`src/rtl/counter_meter.sv`:
```
// Passive monitor for a counter's ld/dn handshake: counts the cycles from a
// load pulse until the done flag, then compares the count against a value sampled with ld.
module counter_meter #(
    parameter int W = 8
) (
    input  logic         clk,
    input  logic         rst,
    input  logic         ld,
    input  logic         dn,
    input  logic [W-1:0] exp,
    output logic         busy,
    output logic         vld,
    output logic [W-1:0] cnt,
    output logic         ok,
    output logic         ovf
);

    typedef enum logic [1:0] {
        IDLE,
        MEASURE,
        DONE
    } state_t;

    localparam logic [W-1:0] CNT_MAX = '1;

    state_t       state, state_nx;
    logic [W-1:0] exp_lat, exp_lat_nx;
    logic [W-1:0] cnt_nx;
    logic         busy_nx, vld_nx, ok_nx, ovf_nx;

    // Every output is a flop; this block only decides what each flop loads next.
    always_comb begin
        // NOTE: every signal gets a default first so no path through the case infers a latch.
        state_nx   = state;
        exp_lat_nx = exp_lat;
        cnt_nx     = cnt;
        busy_nx    = busy;
        vld_nx     = vld;
        ok_nx      = ok;
        ovf_nx     = ovf;

        if (ld) begin
            // A load always wins: it aborts a running measurement or drops a held result.
            state_nx   = MEASURE;
            exp_lat_nx = exp;
            cnt_nx     = '0;
            busy_nx    = 1'b1;
            vld_nx     = 1'b0;
            ok_nx      = 1'b0;
            ovf_nx     = 1'b0;
        end else begin
            unique case (state)
                IDLE: ;
                MEASURE: begin
                    if (dn) begin
                        state_nx = DONE;
                        busy_nx  = 1'b0;
                        vld_nx   = 1'b1;
                        ok_nx    = (cnt == exp_lat) && !ovf;
                    end else if (cnt == CNT_MAX) begin
                        ovf_nx = 1'b1;
                    end else begin
                        cnt_nx = cnt + 1'b1;
                    end
                end
                DONE: ;
                default: state_nx = IDLE;
            endcase
        end
    end

    // NOTE: sequential state uses non-blocking assignments so all flops update together.
    always_ff @(posedge clk or posedge rst) begin
        if (rst) begin
            state   <= IDLE;
            exp_lat <= '0;
            cnt     <= '0;
            busy    <= 1'b0;
            vld     <= 1'b0;
            ok      <= 1'b0;
            ovf     <= 1'b0;
        end else begin
            state   <= state_nx;
            exp_lat <= exp_lat_nx;
            cnt     <= cnt_nx;
            busy    <= busy_nx;
            vld     <= vld_nx;
            ok      <= ok_nx;
            ovf     <= ovf_nx;
        end
    end

endmodule

```
`config.mk`:
```
export PLATFORM = ihp-sg13g2
export DESIGN_NAME = counter_meter
export DESIGN_NICKNAME = d
export VERILOG_FILES = /design/src/rtl/counter_meter.sv
export SDC_FILE = /design/constraint.sdc
export NUM_CORES = 1
export LEC_CHECK = 0
export BUFFER_PORTS_ARGS = -buffer_cell sg13g2_buf_1
export CAP_MARGIN = 20
export CELL_PAD_IN_SITES_DETAIL_PLACEMENT = 0
export CELL_PAD_IN_SITES_GLOBAL_PLACEMENT = 1
export CORE_UTILIZATION = 30
export DETAILED_ROUTE_END_ITERATION = 10
export GPL_ROUTABILITY_DRIVEN = 0
export PLACE_DENSITY_LB_ADDON = 0.3
export SYNTH_ARGS = -nofsm -noshare
export SYNTH_HDL_FRONTEND = slang
export SYNTH_SLANG_ARGS = --single-unit
```
`constraint.sdc`:
```
create_clock -name clk -period 1.54 [get_ports clk]
set_input_delay 0.077 -clock clk [delete_from_list [all_inputs] [get_ports clk]]
set_output_delay 0.077 -clock clk [all_outputs]
set_load 0.005 [all_outputs]
```
`ihp-sg13g2_excerpts/config.mk`:
```
# Excerpt of ihp-sg13g2/config.mk
# A value set with ?= is a default, which the design's own settings replace.
export DONT_USE_CELLS += \
sg13g2_lgcp_1 \
sg13g2_sighold \
sg13g2_slgcp_1 \
sg13g2_dfrbp_2
export CORE_MARGIN ?= 17.5
export PLACE_DENSITY ?= 0.65
export MIN_ROUTING_LAYER    ?= Metal2
export MAX_ROUTING_LAYER    ?= Metal5
```
`ihp-sg13g2_excerpts/tech.lef`:
```
# Excerpt of ihp-sg13g2/lef/sg13g2_tech.lef
LAYER Metal1
  TYPE ROUTING ;
  DIRECTION HORIZONTAL ;
  PITCH 0.42 ;
  WIDTH 0.16 ;
END Metal1
LAYER Metal2
  TYPE ROUTING ;
  DIRECTION VERTICAL ;
  PITCH 0.48 ;
  WIDTH 0.20 ;
END Metal2
LAYER Metal3
  TYPE ROUTING ;
  DIRECTION HORIZONTAL ;
  PITCH 0.42 ;
  WIDTH 0.20 ;
END Metal3
LAYER Metal4
  TYPE ROUTING ;
  DIRECTION VERTICAL ;
  PITCH 0.48 ;
  WIDTH 0.20 ;
END Metal4
LAYER Metal5
  TYPE ROUTING ;
  DIRECTION HORIZONTAL ;
  PITCH 0.42 ;
  WIDTH 0.20 ;
END Metal5
# Excerpt of ihp-sg13g2/lef/sg13g2_stdcell.lef
SITE CoreSite
  CLASS CORE ;
  SIZE 0.48 BY 3.78 ;
END CoreSite
```
`ihp-sg13g2_excerpts/setRC.tcl`:
```
# Excerpt of ihp-sg13g2/setRC.tcl
# Resistance in kohm and capacitance in pF, per um of wire. Final timing uses extracted values instead.
set_layer_rc -layer Metal2 -resistance 2.53519E-03 -capacitance 1.69121E-04
set_layer_rc -layer Metal3 -resistance 1.54329E-03 -capacitance 1.82832E-04
set_layer_rc -layer Metal4 -resistance 6.31424E-04 -capacitance 1.66454E-04
set_layer_rc -layer Metal5 -resistance 6.84051E-04 -capacitance 8.57431E-05
set_wire_rc -signal -resistance 2.07259E-03 -capacitance 1.73072E-04
set_wire_rc -clock -resistance 2.48603E-03 -capacitance 1.44812E-04
```
`ihp-sg13g2_excerpts/cells.lib`:
```
/* Excerpt of the cell library that the flow read, with its values unchanged. It holds, for a
   selection of cell families, the type with the most instances after synthesis of the first run. It
   also covers part of the worst setup path after layout of the first run. Delay tables are given
   for some arcs of that path. Everything else is left out. */
/* ihp-sg13g2/lib/sg13g2_stdcell_typ_1p20V_25C.lib */
library (sg13g2_stdcell_typ_1p20V_25C) {
  delay_model : table_lookup;
  capacitive_load_unit (1,pf);
  leakage_power_unit : "1pW";
  time_unit : "1ns";
  voltage_unit : "1V";
  nom_temperature : 25;
  nom_voltage : 1.2;
  operating_conditions (sg13g2_stdcell_typ_1p20V_25C) {
    process : 1;
    temperature : 25;
    voltage : 1.2;
  }
  lu_table_template (TIMING_DELAY_7x7ds1) {
    variable_1 : input_net_transition;
    variable_2 : total_output_net_capacitance;
  }
  cell (sg13g2_a21oi_1) {
    area : 9.072;
    cell_leakage_power : 114.477;
    pin (Y) {
      direction : "output";
      function : "!((A1*A2)+B1)";
    }
    pin (A1) {
      direction : "input";
      capacitance : 0.00301392;
      rise_capacitance : 0.00298592;
      fall_capacitance : 0.00304192;
    }
    pin (A2) {
      direction : "input";
      capacitance : 0.00304949;
      rise_capacitance : 0.00309582;
      fall_capacitance : 0.00300316;
    }
    pin (B1) {
      direction : "input";
      capacitance : 0.00287829;
      rise_capacitance : 0.0029488;
      fall_capacitance : 0.00280779;
    }
  }
  cell (sg13g2_dfrbpq_1) {
    area : 48.9888;
    cell_leakage_power : 510.516;
    pin (Q) {
      direction : "output";
      function : "IQ";
    }
    pin (CLK) {
      direction : "input";
      capacitance : 0.00276968;
      rise_capacitance : 0.00296935;
      fall_capacitance : 0.00253673;
    }
    pin (D) {
      direction : "input";
      capacitance : 0.00141962;
      rise_capacitance : 0.00140953;
      fall_capacitance : 0.00142972;
    }
    pin (RESET_B) {
      direction : "input";
      capacitance : 0.00508666;
      rise_capacitance : 0.00509659;
      fall_capacitance : 0.00507838;
    }
    ff (IQ,IQN) {
      clear : "RESET_B'";
      clocked_on : "CLK";
      next_state : "D";
    }
  }
  cell (sg13g2_mux2_1) {
    area : 18.144;
    cell_leakage_power : 246.339;
    pin (X) {
      direction : "output";
      function : "(!S*A0)+(S*A1)";
    }
    pin (A0) {
      direction : "input";
      capacitance : 0.00278055;
      rise_capacitance : 0.00282301;
      fall_capacitance : 0.00273808;
    }
    pin (A1) {
      direction : "input";
      capacitance : 0.00288461;
      rise_capacitance : 0.0029269;
      fall_capacitance : 0.00284232;
    }
    pin (S) {
      direction : "input";
      capacitance : 0.00505031;
      rise_capacitance : 0.00509659;
      fall_capacitance : 0.00500403;
    }
  }
  cell (sg13g2_nand3_1) {
    area : 9.072;
    pin (Y) {
      direction : "output";
      function : "!(A*B*C)";
      timing () {
        related_pin : "C";
        timing_sense : negative_unate;
        timing_type : combinational;
        cell_fall (TIMING_DELAY_7x7ds1) {
          index_1 ("0.0186, 0.0966, 0.174, 0.3294, 0.6408, 1.263, 2.5074");
          index_2 ("0.001, 0.0234, 0.039, 0.0648, 0.108, 0.18, 0.3");
          values ( \
            "0.0571511, 0.192513, 0.285443, 0.439264, 0.696317, 1.12471, 1.839", \
            "0.0828929, 0.223763, 0.317191, 0.471129, 0.728545, 1.15743, 1.87152", \
            "0.099889, 0.250183, 0.344842, 0.499122, 0.756678, 1.18554, 1.8998", \
            "0.123249, 0.295429, 0.395541, 0.55316, 0.811579, 1.24064, 1.95658", \
            "0.153729, 0.37037, 0.482429, 0.65214, 0.919915, 1.35218, 2.06685", \
            "0.191117, 0.4857, 0.621321, 0.817591, 1.11162, 1.56554, 2.29138", \
            "0.248953, 0.650458, 0.832689, 1.07665, 1.42319, 1.93123, 2.70611" \
          );
        }
      }
    }
    pin (A) {
      direction : "input";
      capacitance : 0.00287977;
      rise_capacitance : 0.00291574;
      fall_capacitance : 0.0028438;
    }
    pin (B) {
      direction : "input";
      capacitance : 0.00300949;
      rise_capacitance : 0.00311491;
      fall_capacitance : 0.00290407;
    }
    pin (C) {
      direction : "input";
      capacitance : 0.00297917;
      rise_capacitance : 0.00310025;
      fall_capacitance : 0.00285809;
    }
  }
  cell (sg13g2_nor3_2) {
    area : 16.3296;
    pin (Y) {
      direction : "output";
      function : "!(A+B+C)";
      timing () {
        related_pin : "C";
        timing_sense : negative_unate;
        timing_type : combinational;
        cell_rise (TIMING_DELAY_7x7ds1) {
          index_1 ("0.0186, 0.0966, 0.174, 0.3294, 0.6408, 1.263, 2.5074");
          index_2 ("0.001, 0.0468, 0.078, 0.1296, 0.216, 0.36, 0.6");
          values ( \
            "0.0462979, 0.253526, 0.390759, 0.617562, 0.997037, 1.62928, 2.68308", \
            "0.0695274, 0.282839, 0.420789, 0.648393, 1.02916, 1.66096, 2.71514", \
            "0.0837911, 0.313448, 0.451341, 0.678827, 1.05892, 1.69223, 2.74592", \
            "0.103388, 0.372808, 0.514885, 0.74282, 1.1224, 1.75539, 2.80949", \
            "0.131708, 0.469908, 0.631673, 0.872589, 1.25616, 1.88833, 2.94145", \
            "0.171893, 0.606864, 0.806901, 1.08925, 1.50625, 2.1514, 3.20189", \
            "0.229713, 0.794729, 1.05377, 1.40776, 1.91268, 2.63493, 3.73142" \
          );
        }
      }
    }
    pin (A) {
      direction : "input";
      capacitance : 0.00575969;
      rise_capacitance : 0.00569391;
      fall_capacitance : 0.00582547;
    }
    pin (B) {
      direction : "input";
      capacitance : 0.0057518;
      rise_capacitance : 0.00575015;
      fall_capacitance : 0.00575344;
    }
    pin (C) {
      direction : "input";
      capacitance : 0.00557185;
      rise_capacitance : 0.00574315;
      fall_capacitance : 0.00540054;
    }
  }
}
```
# The excerpt's cells in the synthesized netlist of the first run

Cells by type:

| cell type                     | number | area of all instances (um^2) |
|---|---|---|
| dfrbpq_1                      | 22     | 1077.8 |
| mux2_1                        | 9      | 163.3 |
| a21oi_1                       | 9      | 81.6 |
| nand3_1                       | 3      | 27.2 |
| nor3_2                        | 2      | 32.7 |
| types not in the excerpt (21) | 53     | 542.5 |
| all cells                     | 98     | 1925.1 |

# Cell delays on the worst setup path of the routed design of the first run

With extracted wires. A load is pins plus wire; the timer also models wire resistance, so a delay can differ from the table's value at that load.

Kind: flip-flop to flip-flop
Clock arrival at the launching flip-flop: 0.1892 ns

Arcs:

| cell type | pins     | edges        | wire delay to the input (ns) | input transition (ns) | fanout | load (pF) | arc delay (ns) | output arrival (ns) |
|---|---|---|---|---|---|---|---|---|
| dfrbpq_1  | CLK to Q | rise to rise | 0.0000                       | 0.0427                | 8      | 0.0353    | 0.2662         | 0.4554 |
| nand4_1   | A to Y   | rise to fall | 0.0005                       | 0.1485                | 2      | 0.0130    | 0.2007         | 0.6565 |
| nor3_2    | C to Y   | fall to rise | 0.0002                       | 0.1838                | 6      | 0.0254    | 0.2084         | 0.8651 |
| nand3_1   | C to Y   | rise to fall | 0.0002                       | 0.2029                | 1      | 0.0033    | 0.1203         | 0.9856 |
| a221oi_1  | A2 to Y  | fall to rise | 0.0000                       | 0.0718                | 1      | 0.0024    | 0.1517         | 1.1374 |

Arrival: 1.1374 ns
Data required time: 1.5941 ns
Slack: 0.4567 ns

==> results.yml, run 1 <==
outcome:
  status: "complete, no violations"
synth:
  synth_warnings: 1
  synth_area_per_cell_sq_um: 19.64
  yosysTopAreaCell: "dfrbpq_1"
  synth_cell_types: 26
  netlist_top_cells_area: "dfrbpq_1 56%, mux2_1 8.5%, xor2_1 6.0%"
  synth.net_count: 110
  syn-instance-count: 98
  synth_seq_cells: 22
  synth-seq-area-share_pct: 55.98
  netlist_area_sq_mm: 0.001925
  netlist.area_leader.share_pct: 55.98
clock_tree:
  cts-root-buf: "buf_4"
  cts_max_level: 2
  cts_hold_buf: 0
  cts_tree: "done"
  clk_latency_ns: 0.19
  cts.sinks: 22
  clk_pin_slew_ns: 0.04
  cts_buffer_depth: 2
  numCtsBuffers: 5
  cts-resized-gates: 0
  cts_setup_buffers: 0
grt:
  grt_use_total_pct: 3.976
  antenna_found_initial: 0
  grt_pass1_vias: 891
  grt_overflow_total: 0
  grt_max_degree: 9
  grt_pass1_wl_um: 5522
final_layout:
  final_net_count: 144
  drive_gt1_share_pct: 6.061
  antenna_cells: 0
  fin_util_pct: 36.57
  areaGrowthSynthToFinish_pct: 14.42
drt:
  ant_nets: 0
  drt_pass1_iterations: 4
  metal3WireLength_um: 1538
  drc: 0
  maxUsedRoutingLayer: "Metal4"
  routed_wl_um: 3412
  drt-metal2-wl_um: 1826
  dr_wl_metal4_um: 47
  vias: 787
  vias_per_cell: 5.962
  drtIter0Drc: 54
  drt-wirelength-per-cell_um: 25.85
pwr:
  leakage_nw: 245.4
  swShare_pct: 15.43
  p_per_area_mw_per_mm2: 516.1
  power_frac_seq_pct: 71.7
  fin_total_pwr_w: 0.001137
  p_comb_share_pct: 6.6
  clockPowerShare_pct: 21.7
  peakVddDrop_uv: 1414
  p_int_w: 0.0009611
  p_switching_w: 0.0001755
sta:
  setup_viol: 0
  finalHoldViolCount: 0
  rsz0062_at_grt: "false"
  skew_ns: 0.002362
  fin_crit_ns: 1.083
  drv_fanout: 0
  max_freq_mhz: 923.1
  tns_ns: 0
  timing.final.crit_share_pct: 70.34
  tightest_slew_ns: 0.2357
  drv_slew: 0
  slew-limit-headroom_pct: 90.60
worst_setup_path:
  worst_setup_path_end_kind: "flop"
  cpMaxStageDelayCell: "dfrbpq_1"
  timing.critical_path.fanout_max: 8
  path_delay_family: "simple AND/OR/NAND/NOR gates"
  critPathMaxStageDelay_ns: 0.27
  cp.arrival_ns: 1.14
  worstPathCellList: "nand4_1 > nor3_2 > nand3_1 > a221oi_1"
  crit_path_start_kind: "flop"
  criticalPathCategory: "reg2reg"
  critPathBufInv: 0
  cp.required_ns: 1.59
min_path:
  hold_class: "in2reg"
floorplan:
  io_pins: 24
  nWellTaps: 0
  rows: 20
  die_x_um: 115.1
  die_height_um: 115.1
  start_util_pct: 31.96
  coreArea_sq_mm: 0.006024
  die_area_sq_mm: 0.01325
place:
  numPortBuffers: 23
  place_hpwl_um: 2676
run:
  max_cap_viol_count: 0
[state kept, by name, summed over array words and instances (netlist names)]
signal and cells:
cnt 8, exp_lat 8, state 2, busy 1, ok 1, ovf 1
vld 1
[synth_stat cells]
cell type and number:
dfrbpq_1 22, a21oi_1 9, mux2_1 9, xor2_1 8, inv_1 5, nor2_1 5, nand2_1 4, and4_1 3
buf_1 3, nand3_1 3, nand3b_1 3, nand4_1 3, nor3_1 3, nand2b_1 2, nor2b_1 2, nor3_2 2
nor4_1 2, o21ai_1 2, a21o_1 1, a221oi_1 1, and2_1 1, and3_1 1, buf_2 1, nand2b_2 1
or2_1 1, or3_1 1
[layout by cell type (no fill, tap or decap)]
master     n
a221oi_1   1
or2_1      1
nor3_1     3
nand2b_2   1
and4_1     3
nor2_1     5
nor3_2     2
a21o_1     1
nand4_1    3
a21oi_1    9
nand2b_1   2
inv_1      7
nand2_1    4
nor2b_1    2
and2_1     1
xor2_1     8
nand3_1    3
or3_1      1
and3_1     1
mux2_1     9
buf_4      5
nand3b_1   3
dfrbpq_1  22
o21ai_1    2
nor4_1     2
buf_1     31
[final timing paths]
check / slack [ns] / end / cells past startpoint / startpoint
max: 0.46 / cnt[6] / 4 / cnt[0]
max reg2reg: 0.46 / cnt[6] / 4 / cnt[0]
max in group asynchronous: 1.07 / exp_lat[4] / 3 / rst
min in group asynchronous: 0.18 / exp_lat[1] / 2 / rst
min: 0.07 / exp_lat[1] / 2 / exp[1]
min reg2reg: 0.30 / ok / 2 / ok
[metrics by stage]
step | cell area [sq um] | hold WS (ns) | cells | worst slack (ns)
floorplan | 1925 | 0.2062 | 98 | 0.6105
finish | 2203 | 0.07158 | 132 | 0.4567
global placement | 2119 | 0.2674 | 125 | 0.5359
CTS | 2203 | 0.06278 | 132 | 0.4581
global route | 2203 | 0.05795 | 132 | 0.3475
detailed placement | 2119 | 0.2686 | 125 | 0.4763
[worst register-to-register path: cells and delay by family (launching register included)]
kind            cells  stage delay (ns)
compound gates      1             0.15
simple gates        3             0.53
flops               1             0.27
[power by group through the flow]
stage,clock (W),combinational [W],sequential (W)
after floorplan,0,0.0000517,0.000819
after global placement,0,0.0000764,0.000824
after detailed placement,0,0.0000764,0.000824
after CTS,0.000258,0.0000762,0.000815
after global routing,0.000279,0.0000843,0.000817
final,0.000247,0.0000748,0.000815
[metal layers]
layer	track usage [%]	vias up
Metal1	-	428
Metal2	10.30	354
Metal3	6.102	5
Metal4	0	0
Metal5	0	-
[area by class of cell]
cell class,instances,area [sq um]
fill,394,3821
inverter,5,27.22
sequential,22,1078
timing repair buffer,31,225.0
multi-input combinational,67,789.3
clock buffer,5,72.58
clock inverter,2,10.89
[cells by family (layout without fill, tap and decap cells)]
logic type / after synthesis / count (layout) / share of synthesized area (%)
flip-flops: 22 / 22 / 55.98
buffers and inverters: 9 / 43 / 3.016
AND/OR/NAND/NOR: 37 / 37 / 19.89
XOR/XNOR: 8 / 8 / 6.032
multiplexers: 9 / 9 / 8.483
AO/OA/AOI/OAI: 13 / 13 / 6.598
Power figures use the tool's default switching activity.
==> inputs of run 2 (changes only) <==
- clock period: 1.54 -> 0.9 ns (I/O delays scaled with it)
==> run 2 against run 1 <==
Effect of this change:
- the flow now finishes with violations (setup timing)
- clock power up 83%
- final cell count up 13%
- routed wire length is 6.8% higher
- count of clock-buffer cells in the layout grew 1
- worst setup slack got worse by 0.48 ns
==> results.yml, run 2 (synthesis results as in run 1) <==
outcome:
  status: "finished, violations left"
  failed_checks: "setup timing"
drt:
  drt-metal2-wl_um: 2132
  ant_nets: 0
  routed_wl_um: 3643
  drt-wirelength-per-cell_um: 24.45
  dr_wl_metal4_um: 10
  drtIter0Drc: 41
  vias: 836
  drc: 0
  vias_per_cell: 5.611
  drt_pass1_iterations: 4
  metal3WireLength_um: 1501
grt:
  grt_overflow_total: 0
  grt_pass1_wl_um: 5767
  antenna_found_initial: 0
  grt_pass1_vias: 923
  grt_use_total_pct: 4.127
  grt_max_degree: 9
final_layout:
  final_cells: 149
  final_common_cell: "buf_1"
  areaGrowthSynthToFinish_pct: 25.45
  fin_util_pct: 40.09
  design_area_sq_mm: 0.002415
  antenna_cells: 0
  reg_top3: "cnt: 8 flops, exp_lat: 8 flops, state: 2 flops"
  drive_gt1_share_pct: 14.77
  final_net_count: 160
  final_cell_mix: "44 x buf_1, 18 x dfrbpq_1, 9 x mux2_1"
floorplan:
  die_area_sq_mm: 0.01325
  die_height_um: 115.1
  io_pins: 24
  coreArea_sq_mm: 0.006024
  die_x_um: 115.1
  nWellTaps: 0
  start_util_pct: 31.96
  rows: 20
sta:
  rsz0062_at_grt: "true"
  drv_slew: 0
  tightest_slew_ns: 0.2432
  slew-limit-headroom_pct: 90.30
  max_freq_mhz: 1087
  fin_crit_ns: 0.9199
  skew_ns: 0.006983
  setup_viol: 1
  final.setup.worst_slack_ns: -0.01988
  tns_ns: -0.01988
  finalHoldViolCount: 0
  timing.final.crit_share_pct: 102.2
  drv_fanout: 0
clock_tree:
  cts.sinks: 22
  clk_pin_slew_ns: 0.05
  cts-root-buf: "buf_4"
  cts_buffer_depth: 2
  cts_tree: "done"
  numCtsBuffers: 5
  cts_hold_buf: 0
  cts_max_level: 2
  clk_latency_ns: 0.19
worst_setup_path:
  crit_path_start_kind: "flop"
  cp.required_ns: 0.96
  critPathMaxStageDelay_ns: 0.20
  worst_setup_path_end_kind: "flop"
  worstPathCellList: "nand4_1 > nor3_2 > nand3_1 > a221oi_1"
  criticalPathCategory: "reg2reg"
  cp.arrival_ns: 0.98
  cpMaxStageDelayCell: "dfrbpq_2"
  critPathBufInv: 0
  timing.critical_path.fanout_max: 5
  path_delay_family: "simple AND/OR/NAND/NOR gates"
run:
  max_cap_viol_count: 0
place:
  dp_slack_ns: -0.03048
  place_hpwl_um: 2856
  placed_area_sq_mm: 0.002257
  dp.cells: 138
  numPortBuffers: 23
pwr:
  leakage_nw: 236.4
  peakVddDrop_uv: 2784
  p_per_area_mw_per_mm2: 828.9
min_path:
  hold_class: "in2reg"
==> run 2: cell types whose count changed in the layout (fill, tap and decap cells not counted), sizes merged <==
cell | before | now
buf | 36 | 53
==> run 2: path summary, 6_finish.rpt <==
path / start / to / slack [ns] / cells after the start
setup / recovery: cnt[1] / cnt[6] / -0.02 / 4
min in group asynchronous: rst / state[1] / 0.25 / 2
max in group asynchronous: rst / exp_lat[3] / 0.53 / 3
hold reg to reg: vld / vld / 0.29 / 2
hold / removal: exp[4] / exp_lat[4] / 0.04 / 2
setup reg to reg: cnt[1] / cnt[6] / -0.02 / 4
==> run 2: area by class of cell <==
class / count / area (sq um)
clock buffers: 6 / 79.83
clock inverters: 2 / 10.89
fillers: 380 / 3609
inverters: 5 / 27.22
multi-input cells: 67 / 834.6
flip-flops and latches: 22 / 1085
repair buffers: 47 / 377.4
==> run 2: where the power goes <==
group	switching, W	internal (W)
Clock	0.000228	0.000224
Sequential	0.0000220	0.00137
Combinational	0.0000770	0.0000827
==> run 2: routing by layer <==
layer	vias up	global-route usage [%]	share of wire [%]
Metal1	462	-	-
Metal2	372	10.59	59
Metal3	2	6.412	41
Metal4	0	0	0.27
Metal5	-	0	0
==> run 2: timing repair <==
item	4_1_cts	5_1_grt
pin swaps	3	11
endpoints found under the setup margin	4	8
setup buffers	1	3
resized for setup	1	5
==> run 2: through the flow <==
| stage | hold WS, ns | power (W) |
|---|---|---|
| final | 0.03926 | 0.002002 |
| after global routing | 0.03681 | 0.002082 |
| after CTS | 0.03450 | 0.002006 |
| after global placement | 0.2349 | 0.001556 |
| after detailed placement | 0.2370 | 0.001558 |
| after floorplan | 0.1742 | 0.001493 |
==> inputs of run 3 (changes only) <==
- CORE_MARGIN: default -> 20
- PLACE_DENSITY: default -> 0.65
- PLACE_DENSITY_LB_ADDON: 0.3 -> default
==> run 3 against run 2 <==
Effect of this change:
- the run still ends with setup timing unresolved
- hold slack improved by 0.00069 ns
- routed wire length is 2.1% lower
- first-iteration DRC count is 24% higher
- sequential share of layout area increased by 0.97 points
- critical path type unchanged
==> results.yml, run 3 (synthesis results as in run 1) <==
outcome:
  status: "finished, violations left"
  failed_checks: "setup timing"
final_layout:
  final_net_count: 159
  design_area_sq_mm: 0.002368
  areaGrowthSynthToFinish_pct: 23.00
  drive_gt1_share_pct: 15.54
  final_cell_mix: "40 x buf_1, 17 x dfrbpq_1, 9 x a21oi_1, 9 x mux2_1, 8 x xor2_1"
  antenna_cells: 0
  final_common_cell: "buf_1"
  reg_top3: "cnt: 8 flops, exp_lat: 8 flops, state: 2 flops"
  fin_util_pct: 39.31
floorplan:
  die_area_sq_mm: 0.01443
  io_pins: 24
  start_util_pct: 31.96
  rows: 20
  die_height_um: 120.1
  coreArea_sq_mm: 0.006024
  nWellTaps: 0
  die_x_um: 120.1
worst_setup_path:
  timing.critical_path.fanout_max: 5
  crit_path_start_kind: "flop"
  cp.arrival_ns: 0.98
  criticalPathCategory: "reg2reg"
  cp.required_ns: 0.95
  worst_setup_path_end_kind: "flop"
drt:
  ant_nets: 0
  vias_per_cell: 5.696
  drt_pass1_iterations: 4
  drc: 0
  routed_wl_um: 3568
  drtIter0Drc: 51
  drt-wirelength-per-cell_um: 24.11
  vias: 843
run:
  max_cap_viol_count: 0
clock_tree:
  cts_max_level: 2
  cts.sinks: 22
  clk_latency_ns: 0.19
  cts_buffer_depth: 2
  cts_hold_buf: 0
  clk_pin_slew_ns: 0.05
  numCtsBuffers: 5
  cts-root-buf: "buf_4"
  cts_tree: "done"
grt:
  grt_overflow_total: 0
  grt_pass1_wl_um: 5500
  antenna_found_initial: 0
  grt_pass1_vias: 869
  grt_max_degree: 9
  grt_use_total_pct: 3.644
sta:
  max_freq_mhz: 1083
  fin_crit_ns: 0.9232
  finalHoldViolCount: 0
  timing.final.crit_share_pct: 102.6
  drv_fanout: 0
  skew_ns: 0.004977
  final.setup.worst_slack_ns: -0.02320
  drv_slew: 0
  rsz0062_at_grt: "true"
  tightest_slew_ns: 0.2163
  setup_viol: 1
  slew-limit-headroom_pct: 91.37
pwr:
  leakage_nw: 237.5
  p_per_area_mw_per_mm2: 836.6
  fin_total_pwr_w: 0.001981
  peakVddDrop_uv: 3377
min_path:
  hold_class: "in2reg"
place:
  numPortBuffers: 23
  placed_area_sq_mm: 0.002239
  dp_slack_ns: -0.02287
  place_hpwl_um: 2923
run 3: final timing paths:
path,start,end,slack (ns),cells after the start
setup / recovery,cnt[0],cnt[6],-0.02,4
max in group asynchronous,rst,exp_lat[0],0.43,3
hold reg to reg,vld,vld,0.30,2
hold / removal,exp[6],exp_lat[6],0.04,2
min in group asynchronous,rst,exp_lat[1],0.18,2
setup reg to reg,cnt[0],cnt[6],-0.02,4
run 3: repair_timing:
item,CTS,global route
setup buffers,0,2
gates resized for setup,1,7
endpoints found under the setup margin,4,9
pin swaps,4,7
run 3: routing by layer:
layer	share of wire [%]	wire length [um]	track usage, %	up-vias
Metal1	-	-	-	462
Metal2	56	1989	9.502	379
Metal3	44	1569	5.571	2
Metal4	0.25	9	0	0
Metal5	0	0	0	-
run 3: report_power, final:
group / switching (W) / internal, W
logic: 0.0000720 / 0.0000772
registers: 0.0000220 / 0.00137
clock network: 0.000216 / 0.000224
run 3: final cells by class:
| cell class | count | area (sq um) |
|---|---|---|
| Multi-Input combinational cell | 67 | 811.0 |
| Fill cell | 379 | 3656 |
| Clock inverter | 2 | 10.89 |
| Clock buffer | 6 | 79.83 |
| Sequential cell | 22 | 1087 |
| Timing Repair Buffer | 46 | 352.0 |
| Inverter | 5 | 27.22 |
run 3: critical path, stage by stage, from the launching register on:
cell	delay, ns
dfrbpq_2	0.20
nand4_1	0.14
nor3_2	0.19
nand3_1	0.10
a221oi_1	0.15
run 3: stage by stage:
stage,hold slack [ns],std cells,TNS (ns)
2_1_floorplan,0.1742,98,-0.007279
3_3_place_gp,0.2333,139,0
3_5_place_dp,0.2344,139,-0.02287
4_1_cts,0.03206,147,-0.02483
5_1_grt,0.02628,148,-0.2686
6_report,0.03995,148,-0.02320
